File: config.mk
export PLATFORM = asap7
export DESIGN_NAME = ddr_psctrl
export DESIGN_NICKNAME = d
export VERILOG_FILES = /design/src/rtl/ddr_psctrl.sv
export SDC_FILE = /design/constraint.sdc
export NUM_CORES = 1
export LEC_CHECK = 0
export ABC_AREA = 1
export CORE_MARGIN = 1
export CORE_UTILIZATION = 30
export CORNER = BC
export CTS_BUF_LIST = BUFx16f_ASAP7_75t_R
export DETAILED_ROUTE_END_ITERATION = 7
export DONT_BUFFER_PORTS = 1
export PLACE_DENSITY = 0.5
export SLEW_MARGIN = 20
export SYNTH_ARGS = -nofsm -noshare
export SYNTH_HDL_FRONTEND = slang
export SYNTH_SLANG_ARGS = --single-unit
File: constraint.sdc
# times in ps, capacitances in fF
create_clock -name clk -period 450 [get_ports clk]
set_input_delay 90 -clock clk [delete_from_list [all_inputs] [get_ports clk]]
set_output_delay 90 -clock clk [all_outputs]
set_load 2 [all_outputs]
File: src/rtl/ddr_psctrl.sv
`timescale 1ns/1ps
// ddr_psctrl: handshake controller for the write-path DCM dynamic phase-shift
// port. Accepts inc/dec step requests, issues PSEN/PSINCDEC, waits for PSDONE
// (bounded by TIMEOUT cycles) and tracks the signed tap offset within
// +/-MAX_TAPS. Optional one-deep request queue: define DDR_PSCTRL_QUEUE_EN.
module ddr_psctrl #(
  parameter int MAX_TAPS = 255,
  parameter int TIMEOUT  = 1023,
  parameter int CNT_W    = 9
) (
  input  logic                    clk,
  input  logic                    reset_n,
  input  logic                    dcm_locked,
  input  logic                    req_valid,
  input  logic                    req_inc,
  output logic                    req_ready,
  output logic                    psen,
  output logic                    psincdec,
  input  logic                    psdone,
  output logic signed [CNT_W-1:0] tap,
  output logic                    at_max,
  output logic                    at_min,
  output logic                    busy,
  output logic                    err_timeout
);

  localparam int TW = $clog2(TIMEOUT + 1);
  localparam logic signed [CNT_W-1:0] TAP_MAX = CNT_W'(MAX_TAPS);
  localparam logic signed [CNT_W-1:0] TAP_MIN = -TAP_MAX;

  typedef enum logic [1:0] {
    S_UNLOCK,
    S_IDLE,
    S_WAIT
  } state_t;

  state_t                    state, state_nxt;
  logic [TW-1:0]             wcnt, wcnt_nxt;
  logic                      psen_nxt, psincdec_nxt;
  logic signed [CNT_W-1:0]   tap_nxt, tap_step;
  logic                      at_max_nxt, at_min_nxt;
  logic                      busy_nxt, err_nxt;
  logic                      accept, step_done;

`ifdef DDR_PSCTRL_QUEUE_EN
  logic q_valid, q_valid_nxt;
  logic q_inc, q_inc_nxt;
  logic cand_valid, cand_inc;

  // Ready in IDLE, or in WAIT while the queue slot is free
  always_comb begin
    req_ready = dcm_locked & ((state == S_IDLE) | ((state == S_WAIT) & ~q_valid));
  end
`else
  // Ready only in IDLE with the DCM locked
  always_comb begin
    req_ready = dcm_locked & (state == S_IDLE);
  end
`endif

  // Next-state, step issue, tap arithmetic and timeout decode
  always_comb begin
    state_nxt    = state;
    wcnt_nxt     = wcnt;
    psen_nxt     = 1'b0;
    psincdec_nxt = psincdec;
    tap_nxt      = tap;
    at_max_nxt   = at_max;
    at_min_nxt   = at_min;
    err_nxt      = err_timeout;
    accept       = req_valid & req_ready;
    // psen is high only in the first WAIT cycle, so it doubles as the
    // "ignore psdone" marker
    step_done    = (state == S_WAIT) & ~psen & psdone;
    tap_step     = psincdec ? (tap + CNT_W'(1)) : (tap - CNT_W'(1));
`ifdef DDR_PSCTRL_QUEUE_EN
    q_valid_nxt  = q_valid;
    q_inc_nxt    = q_inc;
    cand_valid   = 1'b0;
    cand_inc     = 1'b0;
`endif

    if (!dcm_locked) begin
      state_nxt    = S_UNLOCK;
      tap_nxt      = '0;
      at_max_nxt   = 1'b0;
      at_min_nxt   = 1'b0;
      err_nxt      = 1'b0;
      psincdec_nxt = 1'b0;
`ifdef DDR_PSCTRL_QUEUE_EN
      q_valid_nxt  = 1'b0;
`endif
    end else begin
      case (state)
        S_UNLOCK: state_nxt = S_IDLE;
        S_IDLE: begin
          if (accept && !(req_inc ? at_max : at_min)) begin
            state_nxt    = S_WAIT;
            psen_nxt     = 1'b1;
            psincdec_nxt = req_inc;
            wcnt_nxt     = '0;
          end
        end
        S_WAIT: begin
          wcnt_nxt = wcnt + TW'(1);
`ifdef DDR_PSCTRL_QUEUE_EN
          if (accept) begin
            q_valid_nxt = 1'b1;
            q_inc_nxt   = req_inc;
          end
`endif
          if (step_done) begin
            tap_nxt    = tap_step;
            at_max_nxt = (tap_step == TAP_MAX);
            at_min_nxt = (tap_step == TAP_MIN);
            state_nxt  = S_IDLE;
`ifdef DDR_PSCTRL_QUEUE_EN
            // A request accepted on this very edge is chained like a queued one
            cand_valid  = q_valid | accept;
            cand_inc    = q_valid ? q_inc : req_inc;
            q_valid_nxt = 1'b0;
            if (cand_valid &&
                !(cand_inc ? (tap_step == TAP_MAX) : (tap_step == TAP_MIN))) begin
              state_nxt    = S_WAIT;
              psen_nxt     = 1'b1;
              psincdec_nxt = cand_inc;
              wcnt_nxt     = '0;
            end
`endif
          end else if (wcnt_nxt == TW'(TIMEOUT)) begin
            err_nxt   = 1'b1;
            state_nxt = S_IDLE;
`ifdef DDR_PSCTRL_QUEUE_EN
            q_valid_nxt = 1'b0;
`endif
          end
        end
        default: state_nxt = S_UNLOCK;
      endcase
    end
    busy_nxt = (state_nxt == S_WAIT);
  end

  // State and registered outputs
  always_ff @(posedge clk or negedge reset_n) begin
    if (!reset_n) begin
      state       <= S_UNLOCK;
      wcnt        <= '0;
      psen        <= 1'b0;
      psincdec    <= 1'b0;
      tap         <= '0;
      at_max      <= 1'b0;
      at_min      <= 1'b0;
      busy        <= 1'b0;
      err_timeout <= 1'b0;
    end else begin
      state       <= state_nxt;
      wcnt        <= wcnt_nxt;
      psen        <= psen_nxt;
      psincdec    <= psincdec_nxt;
      tap         <= tap_nxt;
      at_max      <= at_max_nxt;
      at_min      <= at_min_nxt;
      busy        <= busy_nxt;
      err_timeout <= err_nxt;
    end
  end

`ifdef DDR_PSCTRL_QUEUE_EN
  // One-deep request queue
  always_ff @(posedge clk or negedge reset_n) begin
    if (!reset_n) begin
      q_valid <= 1'b0;
      q_inc   <= 1'b0;
    end else begin
      q_valid <= q_valid_nxt;
      q_inc   <= q_inc_nxt;
    end
  end
`endif

endmodule

Word level (Yosys, flattened, before mapping)
Index checks and enable logic that the tools add are counted.
Storage, ports and cells
  register bits: 27
  input port bits: 6
  logic and storage cells: 66
Cells by class
  add/sub/neg operators: 3
  equal/unequal tests: 13
  multiplexer cells: 28
  bitwise logic cells: 5
  reductions and logical operators: 8
Operators with widths (count)
  9-bit two-way mux: 4
  10-bit one-hot mux with 2 select lines: 1
  9-bit equality test (second input constant): 2
  1-bit two-way mux: 17
  2-bit by 1-bit != test with 1-bit output (second input constant): 6
  10-bit by 1-bit adder with 10-bit output (second input constant): 1
  10-bit equality test (second input constant): 1
  10-bit two-way mux: 1
  9-bit by 2-bit adder with 9-bit output (second input constant): 1
  9-bit by 2-bit subtractor with 9-bit output (second input constant): 1
  2-bit two-way mux: 4
  2-bit one-hot mux with 3 select lines: 1
  3-bit AND reduction: 2
  1-bit bitwise AND: 4
  2-bit equality test (second input constant): 2
  2-bit AND reduction: 2
  2-bit by 1-bit equality test with 1-bit output (second input constant): 1
  2-bit logical NOT: 1
  2-bit != test (second input constant): 1
  2-bit nonzero test: 1
  1-bit logical AND: 1
  1-bit logical NOT: 1
  1-bit NOT: 1

Depth between registers and ports, before layout
Gate-level depths: netlist (run 1).
  depth in word-level cells: 8
  depth in mapped cells: 11

Least setup slack after synthesis (run 1)
Ideal clock, no wire load.
  path type: input -> register
  start: in dcm_locked
  end: reg wcnt[9]
  library setup time: 14.7 ps
  arrival: 220.9 ps
  required time: 435.3 ps
  path slack: 214.5 ps
  cell stages on the path: 9
  path buffers: 2
  cells stage by stage: BUFx6f NAND2x2 NOR2x2 AND3x1 BUFx6f NOR2x2 OR4x1 AOI21x1 OA21x2
On the way
  word-level cells in the longest chain between the ends: 5
RTL lines
  from (decl): line 13  | input logic dcm_locked,
  1-bit bitwise AND: line 57  | req_ready = dcm_locked & (state == S_IDLE);
  net req_ready: line 16  | output logic req_ready,
  1-bit bitwise AND: line 71  | accept = req_valid & req_ready;
  1-bit logical AND: line 97  | if (accept && !(req_inc ? at_max : at_min)) begin
  2-bit by 1-bit != test with 1-bit output (no line)
  3-bit AND reduction (no line)
  to (signal assigned): line 158  | wcnt <= wcnt_nxt;
  to (decl): line 38  | logic [TW-1:0] wcnt, wcnt_nxt;
The timed path passes the listed nets, and every way through them passes these cells.
A chain may end at the register's enable or synchronous reset.

Worst setup path after layout (run 1)
  start: reg psincdec
  end: reg at_max
On the way
  word-level cells in the longest chain between the ends: 5
RTL lines
  from (decl): line 18  | output logic psincdec,
  from (signal assigned): line 160  | psincdec <= psincdec_nxt;
  9-bit two-way mux: line 75  | tap_step = psincdec ? (tap + CNT_W'(1)) : (tap - CNT_W'(1));
  9-bit equality test: line 114  | at_max_nxt = (tap_step == TAP_MAX);
  1-bit two-way mux: line 112  | if (step_done) begin
  1-bit two-way mux: line 94  | case (state)
  1-bit two-way mux: line 83  | if (!dcm_locked) begin
  to (signal assigned): line 162  | at_max <= at_max_nxt;
  to (decl): line 21  | output logic at_max,
No other way between the ends. The select of a mux whose other input is x is not followed.

==> results of run 1 <==
-- cells in the final DEF (no fill, tap or decap) --
cell type | Yosys | layout
NOR2x2 | 3 | 3
INVx1 | 36 | 36
AND4x1 | 2 | 2
NOR2x1 | 11 | 11
AND3x1 | 8 | 8
AOI21x1 | 7 | 7
OR4x1 | 2 | 2
XNOR2x1 | 1 | 1
NAND2x2 | 2 | 2
AO22x2 | 1 | 1
OA211x2 | 1 | 1
AND2x2 | 2 | 2
AO22x1 | 2 | 2
OR3x1 | 1 | 1
INVx2 | 4 | 5
NAND2x1 | 22 | 22
AO21x1 | 9 | 9
FAx1 | 1 | 1
TIEHIx1 | 1 | 26
NAND3x1 | 4 | 4
OAI21x1 | 9 | 9
DFFASRHQNx1 | 26 | 26
AO32x1 | 9 | 9
BUFx16f | 0 | 3
AND2x4 | 1 | 1
XOR2x2 | 13 | 13
XNOR2x2 | 5 | 5
OA21x2 | 9 | 9
-- power breakdown --
group	leakage (nW)	internal [mW]	switching, mW	total, mW
Sequential	2.64	0.0592	0.00586	0.0650
Combinational	12.0	0.0169	0.0224	0.0393
Clock	1.01	0.0617	0.0332	0.0949
Total	15.7	0.138	0.0615	0.199
-- critical path, delay by kind of cell (launching register included) --
kind | cells | cell delay [ps]
compound gates | 2 | 21
xor+xnor | 1 | 30
fa+ha+maj | 1 | 29
buf+inv | 2 | 46
flops | 1 | 81
simple gates | 4 | 35
-- cells in the mapped netlist (all sizes together) --
cell / n / area, um^2
AND2: 3 / 0.321
AND3: 8 / 0.700
AND4: 2 / 0.204
AO21: 9 / 0.787
AO22: 3 / 0.408
AO32: 9 / 1.05
AOI21: 7 / 0.816
BUF: 5 / 0.598
DFFASRHQN: 26 / 9.86
FA: 1 / 0.204
INV: 40 / 1.81
NAND2: 24 / 2.22
NAND3: 4 / 0.642
NOR2: 14 / 1.40
OA21: 9 / 0.919
OA211: 1 / 0.117
OAI21: 9 / 1.05
OR3: 1 / 0.0875
OR4: 2 / 0.204
TIEHI: 1 / 0.0437
XNOR2: 6 / 0.977
XOR2: 13 / 2.08
-- layout make-up --
| cell class | count | area (um^2) |
|---|---|---|
| Inverter | 40 | 1.81 |
| Tie cell | 26 | 1.14 |
| Fill cell | 420 | 55.8 |
| Clock buffer | 3 | 0.962 |
| Tap cell | 68 | 1.98 |
| Multi-Input combinational cell | 125 | 14.2 |
| Sequential cell | 26 | 9.86 |
| Clock inverter | 1 | 0.0583 |
-- metrics by stage --
stage / area [um^2] / power [mW] / setup WS, ps / hold slack, ps
after global routing: 30.0 / 0.206 / 180 / 39.8
after global placement: 29.0 / 0.106 / 196 / 44.3
after detailed placement: 29.0 / 0.106 / 191 / 44.1
final: 30.0 / 0.199 / 192 / 41.9
after floorplan: 27.6 / 0.104 / 214 / 41.4
after CTS: 30.0 / 0.201 / 189 / 41.5
-- logic make-up (layout without fill, tap and decap cells) --
group / count (synthesis) / after routing / synth area share
flip-flops: 26 / 26 / 0.372
other: 1 / 26 / 0.00165
adder cells (fa/ha/maj): 1 / 1 / 0.00771
AO/OA/AOI/OAI: 47 / 47 / 0.194
XOR/XNOR: 19 / 19 / 0.116
buffers and inverters: 45 / 44 / 0.0908
AND/OR/NAND/NOR: 58 / 58 / 0.218
-- state kept, by name (all words and copies together) (netlist names) --
register	cells
at_max	1
at_min	1
busy	1
err_timeout	1
psen	1
psincdec	1
state	1
tap	9
wcnt	10
-- final timing paths --
check | start | endpoint | slack (ps)
setup / recovery | psincdec | at_max | 192
hold / removal | reset_n | wcnt[9] | 42
setup reg to reg | psincdec | at_max | 192
hold reg to reg | tap[8] | tap[8] | 44
max in group asynchronous | reset_n | tap[6] | 395
min in group clk | tap[8] | tap[8] | 44
-- routing by layer --
metal | vias to the layer above | global-route usage | share of wire
M1 | 652 | - | -
M2 | 934 | 0.104 | 0.38
M3 | 64 | 0.101 | 0.49
M4 | 18 | 0.0188 | 0.083
M5 | 0 | 0.0139 | 0.043
M6 | 0 | 0 | 0
M7 | - | 0 | 0
==> results_dict.tcl, run 1 <==
set metrics [dict create \
    worst_path_largest_cell_delay_ps 81 \
    synth.avg_cell_area_um2 0.134 \
    viasPerCell 5.77 \
    grt_pass1_wl_um 783 \
    holdBufCountCts 0 \
    antenna_left 0 \
    crit_chain "INVx2 -> FAx1 -> INVx1 -> XOR2x2 -> NAND3x1 -> AOI21x1 -> NAND2x1 -> NOR2x1 -> NAND3x1 -> OAI21x1" \
    critPathSlowestCell "DFFASRHQNx1" \
    drt-initial-drc-count 34 \
    final_util 0.350 \
    worstSetupEndpointType "flip-flop" \
    max-slew-margin-rel 0.694 \
    clock_latency_ps 29 \
    dp_cells 285 \
    grt_use_total 0.0489 \
    postCtsSetupBuffers 0 \
    yosysWarnings 1 \
    cts_inserted_buffers 3 \
    synth-seq-area-share 0.372 \
    antenna_cells 0 \
    cts_resized 0 \
    finalSetupTns_ps 0 \
    clock-sinks 26 \
    cts_htree_levels 1 \
    m4WireLength_um 40 \
    period_share 0.574 \
    setup_viol 0 \
    worstRegToRegCells 10 \
    drv_cap 0 \
    min_path_type "primary input to async pin" \
    cp_common_cell "NAND3x1" \
    clkSlewWorstSetupHoldPaths_ps 10 \
    p_per_area_mw_per_mm2 6640 \
    vdd_drop_max_v 0.00247 \
    drive_above_1_share 0.204 \
    ys_ff_latch 26 \
    wl_m3_um 238 \
    overflow 0 \
    wl_per_cell_um 1.67 \
    clockBufferDepth 2 \
    dieArea_um2 130 \
    hold_viol_final 0 \
    critPathKind "flip-flop to flip-flop" \
    grt_max_degree 27 \
    rsz0062_at_grt "false" \
    numPortBuffers 0 \
    rows 34 \
    pin_count 22 \
    die_x_um 11.4 \
    max_freq_ghz 3.87 \
    die_y_um 11.4 \
    area_delta_synth_final_pct 13.2 \
    vias 1668 \
    slew_viol_final 0 \
    clock_skew_ps 1.35 \
    wirelength_um 484 \
    syn_area_um2 26.5 \
    min_period_ps 258 \
    grt_pass1_vias 1612 \
    wl_m2_um 184 \
    gp_congestion 0.539 \
    synth_cell_types 30 \
    synthCells 197 \
    floorplan.initialDensity 0.309 \
    drc 0 \
    critical_path_arrival_ps 274 \
    cp-start-kind "flip-flop" \
    fin_nets 229 \
    design.core.area_um2 85.8 \
    cts_tree "built" \
    worst_pin_slew_ps 98.0 \
    cts.root.buffer_cell "BUFx16f" \
    p_leak_nw 15.7 \
    dr.pass1.iters 3 \
    critPathMaxFanout 13 \
    place_hpwl_um 387 \
    stdcell_count 289 \
    crit_required_ps 466 \
    status "finished, final reports clean" \
]
(Power assumes the default switching activity.)
==> inputs of run 2 (changes only) <==
clock period = 260 ps   (was 450 ps; I/O delays follow)
==> run 2 against run 1 <==
First-iteration DRC count fell by 50%; clock skew rose by 0.36 ps; clock power rose by 73%; wire length rose by 1.0%; maximum frequency rose by 15%; die area did not move; critical path depth fell by 2; hold slack got worse by 39 ps; largest power group unchanged.
==> results_dict.tcl, run 2 (same netlist as run 1, synthesis figures left out) <==
set metrics [dict create \
    min_path_type "primary input to async pin" \
    pre_cts_ws_ps 36.0 \
    critPathKind "flip-flop to flip-flop" \
    period_share 0.863 \
    numPortBuffers 0 \
    die_x_um 11.4 \
    grt_use_total 0.0481 \
    gp_congestion 0.502 \
    grt_pass1_wl_um 778 \
    antenna_cells 0 \
    floorplan.initialDensity 0.309 \
    viasPerCell 5.75 \
    drive_above_1_share 0.214 \
    layout_common_cells "36 x INVx1, 26 x DFFASRHQNx1, 26 x TIEHIx1" \
    max-slew-margin-rel 0.839 \
    setup_viol 0 \
    clkSlewWorstSetupHoldPaths_ps 10 \
    critPathTopFamily "XOR/XNOR gates" \
    critical_path_arrival_ps 239 \
    clock_skew_ps 1.71 \
    finalSetupTns_ps 0 \
    largest_register_ffs 10 \
    crit_required_ps 275 \
    drv_cap 0 \
    rows 34 \
    min_period_ps 224 \
    cts_inserted_buffers 3 \
    hold_viol_final 0 \
    cts_resized 0 \
    clockBufferDepth 2 \
    grt_max_degree 27 \
    postCtsSetupBuffers 0 \
    crit_chain "BUFx3 -> XOR2x2 -> NOR2x1 -> AOI21x1 -> OAI21x1 -> XOR2x2 -> NAND2x1 -> OAI21x1" \
    overflow 0 \
    p_total_mw 0.346 \
    regMostFlops "wcnt" \
    wl_per_cell_um 1.67 \
    drt-initial-drc-count 17 \
    p_per_area_mw_per_mm2 11400 \
    pin_count 22 \
    critPathSlowestCell "DFFASRHQNx1" \
    worst_pin_slew_ps 51.5 \
    design.core.area_um2 85.8 \
    worstSetupEndpointType "flip-flop" \
    clock_latency_ps 30 \
    place_hpwl_um 394 \
    drc 0 \
    worst_path_largest_cell_delay_ps 60 \
    finalWorstSetupSlack_ps 35.6 \
    critPathMaxFanout 8 \
    slew_viol_final 0 \
    dieArea_um2 130 \
    layout_commonest_cell "INVx1" \
    cts_tree "built" \
    cp-start-kind "flip-flop" \
    status "finished, final reports clean" \
    holdBufCountCts 0 \
    vdd_drop_max_v 0.00509 \
    wirelength_um 489 \
    dr.pass1.iters 2 \
    crit_buf_inv 1 \
    top_regs "wcnt x10, tap x9" \
    clock-sinks 26 \
    vias 1680 \
    die_y_um 11.4 \
    cts.root.buffer_cell "BUFx16f" \
    p_leak_nw 16.0 \
    antenna_left 0 \
    area_delta_synth_final_pct 14.2 \
    max_freq_ghz 4.46 \
    rsz0062_at_grt "false" \
    grt_pass1_vias 1604 \
    cts_htree_levels 1 \
    fin_nets 232 \
    nFillCells 442 \
]
[run 2: changes by cell type in the layout (fill, tap and decap cells not counted), sizes merged]
cell and change:
BUF +3
[run 2: worst paths after layout]
kind,startpoint,end,slack [ps],depth (start not counted)
min in group clk,dcm_locked,err_timeout,20,1
min,reset_n,wcnt[7],3,0
max in group asynchronous,reset_n,at_min,243,0
max,psincdec,at_min,36,8
max reg2reg,psincdec,at_min,36,8
min reg2reg,tap[8],tap[8],44,1
[run 2: layout make-up]
cell class	instances	area (um^2)	share of cell area
Multi-Input combinational cell	125	14.2	0.469
Sequential cell	26	9.86	0.326
Tap cell	68	1.98	0.0655
Inverter	40	1.81	0.0598
Tie cell	26	1.14	0.0376
Clock buffer	3	0.962	0.0318
Timing Repair Buffer	3	0.262	0.00867
Clock inverter	1	0.0583	0.00193
[run 2: stage by stage]
stage,hold slack (ps),instances,cell area [um^2],util
after floorplan,35.1,222,27.6,-
after global placement,35.8,288,29.2,0.341
after detailed placement,35.7,288,29.2,0.341
after CTS,3.19,292,30.3,0.353
after global routing,3.22,292,30.3,0.353
final,3.33,292,30.3,0.353
[run 2: report_power, final]
group | switching (mW) | leakage (nW) | internal [mW] | total, mW
Sequential | 0.00951 | 2.64 | 0.102 | 0.112
Clock | 0.0576 | 1.01 | 0.107 | 0.164
Combinational | 0.0395 | 12.3 | 0.0299 | 0.0693
[run 2: routing by layer]
layer,wire (um),global-route usage,vias up
M3,243,0.102,55
M6,0,0,0
M7,0,0,-
M2,189,0.101,952
M5,16,0.00762,0
M1,-,-,658
M4,39,0.0227,15
==> inputs of run 3 (changes only) <==
ABC_AREA = unset   (was 1)
CORE_UTILIZATION = 50   (was 30)
PLACE_DENSITY = 0.72   (was 0.5)
==> run 3 against run 2 <==
Critical path depth unchanged; total power down 2.5%; maximum frequency shrank 8.5%; wire length shrank 8.6%; count of clock-buffer cells in the layout unchanged; clock skew rose by 0.18 ps; design area shrank 10%; synthesized cell count shrank 14%; core utilization is 23 points higher; register-to-register slack lost 21 ps; first-iteration DRC count grew to 3.7 times the previous value; global-route usage up 2.4 points.
==> results_dict.tcl, run 3 <==
set metrics [dict create \
    status "finished, final reports clean" \
    syn_area_um2 24.0 \
    synth_compound_area_frac 0.193 \
    fin_area_um2 27.1 \
    postCtsSetupBuffers 0 \
    cts_resized 0 \
    cts_inserted_buffers 3 \
    finalSetupTns_ps 0 \
    async_reset_ff_frac 1.00 \
    critPathKind "flip-flop to flip-flop" \
    place_hpwl_um 335 \
    max_freq_ghz 4.08 \
    crit_buf_inv 2 \
    top_regs "wcnt x10, tap x9" \
    hold_viol_final 0 \
    dr.pass1.iters 4 \
    synthCells 169 \
    die_y_um 8.92 \
    startpoint "psincdec" \
    drt-initial-drc-count 63 \
    drive_above_1_share 0.188 \
    grt_pass1_wl_um 717 \
    worstRegToRegCells 8 \
    critPathSlowestCell "DFFASRHQNx1" \
    critPathMaxFanout 4 \
    holdBufCountCts 0 \
    area_delta_synth_final_pct 13.1 \
    rows 25 \
    min_period_ps 245 \
    synth_xor_xnor_area_share 0.0809 \
    crit_required_ps 276 \
    clock_latency_ps 30 \
    synth_commonest_cells "26 x DFFASRHQNx1, 21 x INVx1, 9 x AND3x1, 9 x NAND2x1, 9 x XNOR2x2" \
    synth_top_area_share 0.411 \
    clock_skew_ps 1.89 \
    rsz0062_at_grt "false" \
    worst_path_largest_cell_delay_ps 43 \
    critical_path_arrival_ps 261 \
    wl_m2_um 161 \
    reg2reg_slack_ps 15 \
    dominantRegCellSynth "DFFASRHQNx1" \
    clkSlewWorstSetupHoldPaths_ps 9 \
    max-slew-margin-rel 0.752 \
    setup.worst_path.end "at_max" \
    dieArea_um2 79.6 \
    cts.root.buffer_cell "BUFx16f" \
    period_share 0.943 \
    synth_top_area_cell "DFFASRHQNx1" \
    synth.most_common_cell "DFFASRHQNx1" \
    grt_pass1_vias 1502 \
    nFillCells 250 \
    worstSetupEndpointType "flip-flop" \
    pin_count 22 \
    p_per_area_mw_per_mm2 12400 \
    synth-simple-area-share 0.232 \
    vdd_drop_max_v 0.00433 \
    cp-start-kind "flip-flop" \
    antenna_cells 0 \
    vias 1665 \
    viasPerCell 6.88 \
    regMostFlops "wcnt" \
    yosysWarnings 1 \
    fin_nets 200 \
    layout_common_cells "26 x DFFASRHQNx1, 26 x TIEHIx1, 21 x INVx1" \
    p_leak_nw 13.2 \
    slew_viol_final 0 \
    floorplan.initialDensity 0.518 \
    design.core.area_um2 46.3 \
    synth_fa_ha_area_frac 0.00852 \
    m4WireLength_um 55 \
    critPathTopFamily "simple AND/OR/NAND/NOR gates" \
    place_area_um2 26.1 \
    grt_use_total 0.0720 \
    regArea_um2 9.86 \
    synth-seq-area-share 0.411 \
    synth_comb_area_leader "simple AND/OR/NAND/NOR gates" \
    cts_htree_levels 1 \
    largest_register_ffs 10 \
    overflow 0 \
    wirelength_um 447 \
    min_path_type "primary input to async pin" \
    synth_area_leaders "DFFASRHQNx1 41%, XNOR2x2 6.0%, AO22x1 4.4%, INVx1 3.8%, AND4x1 3.4%" \
    synth.avg_cell_area_um2 0.142 \
    numPortBuffers 0 \
    cts_tree "built" \
    grt_max_degree 27 \
    drc 0 \
    wl_per_cell_um 1.85 \
    synth_cell_types 33 \
    die_x_um 8.92 \
    path_depth 8 \
    crit_chain "INVx1 -> FAx1 -> INVx1 -> OR4x1 -> NAND3x1 -> AND4x1 -> AND4x1 -> AO22x1" \
    clock-sinks 26 \
    r2r-end "at_max" \
    multi_input_area_um2 12.3 \
    gp_congestion 0.536 \
    rr_startpoint "psincdec" \
    worst_pin_slew_ps 79.2 \
    ys_ff_latch 26 \
    drv_cap 0 \
    clockBufferDepth 2 \
    antenna_left 0 \
    wl_m3_um 217 \
    setup_viol 0 \
]
[run 3: final cells by class]
class,instances,area share
Multi-Input combinational cell,110,0.455
Tie cell,26,0.0419
Inverter,23,0.0382
Sequential cell,26,0.363
Clock buffer,3,0.0355
Tap cell,50,0.0538
Timing Repair Buffer,3,0.00968
Clock inverter,1,0.00215
[run 3: cells by family (layout without fill, tap and decap cells)]
kind of cell	count (synthesis)	after routing
and+or+nand+nor	57	57
other	1	26
DFF	26	26
buffers and inverters	32	30
AOI/OAI and AO/OA	40	40
adders and majority gates	1	1
xor gates and xnor gates	12	12
[run 3: power breakdown]
part	leakage, nW	switching, mW	total, mW	internal, mW
Clock	1.01	0.0550	0.162	0.107
Combinational	9.57	0.0274	0.0550	0.0275
Sequential	2.66	0.0163	0.120	0.104
Total	13.2	0.0987	0.337	0.238
[run 3: how the worst min path moves through the flow]
stage	from	endpoint	slack, ps
floorplan	reset_n	at_max	35
global placement	reset_n	wcnt[8]	36
detailed placement	reset_n	wcnt[8]	36
CTS	reset_n	err_timeout	4
global route	reset_n	busy	4
finish	reset_n	err_timeout	4
[run 3: routing by layer]
| metal | global-route usage | share of wire | vias up |
|---|---|---|---|
| M4 | 0.0262 | 0.12 | 14 |
| M5 | 0.0203 | 0.029 | 0 |
| M6 | 0 | 0 | 0 |
| M3 | 0.139 | 0.49 | 118 |
| M2 | 0.166 | 0.36 | 925 |
| M7 | 0 | 0 | - |
| M1 | - | - | 608 |
[run 3: stage by stage]
step / power, mW / cells / hold slack, ps / worst slack [ps] / utilization
final: 0.337 / 242 / 4.36 / 14.8 / 0.586
after CTS: 0.337 / 242 / 3.98 / 19.4 / 0.586
after detailed placement: 0.176 / 238 / 35.7 / 21.2 / 0.564
after global routing: 0.345 / 242 / 3.56 / 9.13 / 0.586
after floorplan: 0.173 / 194 / 35.1 / 16.0 / -
after global placement: 0.174 / 238 / 35.6 / 25.7 / 0.564
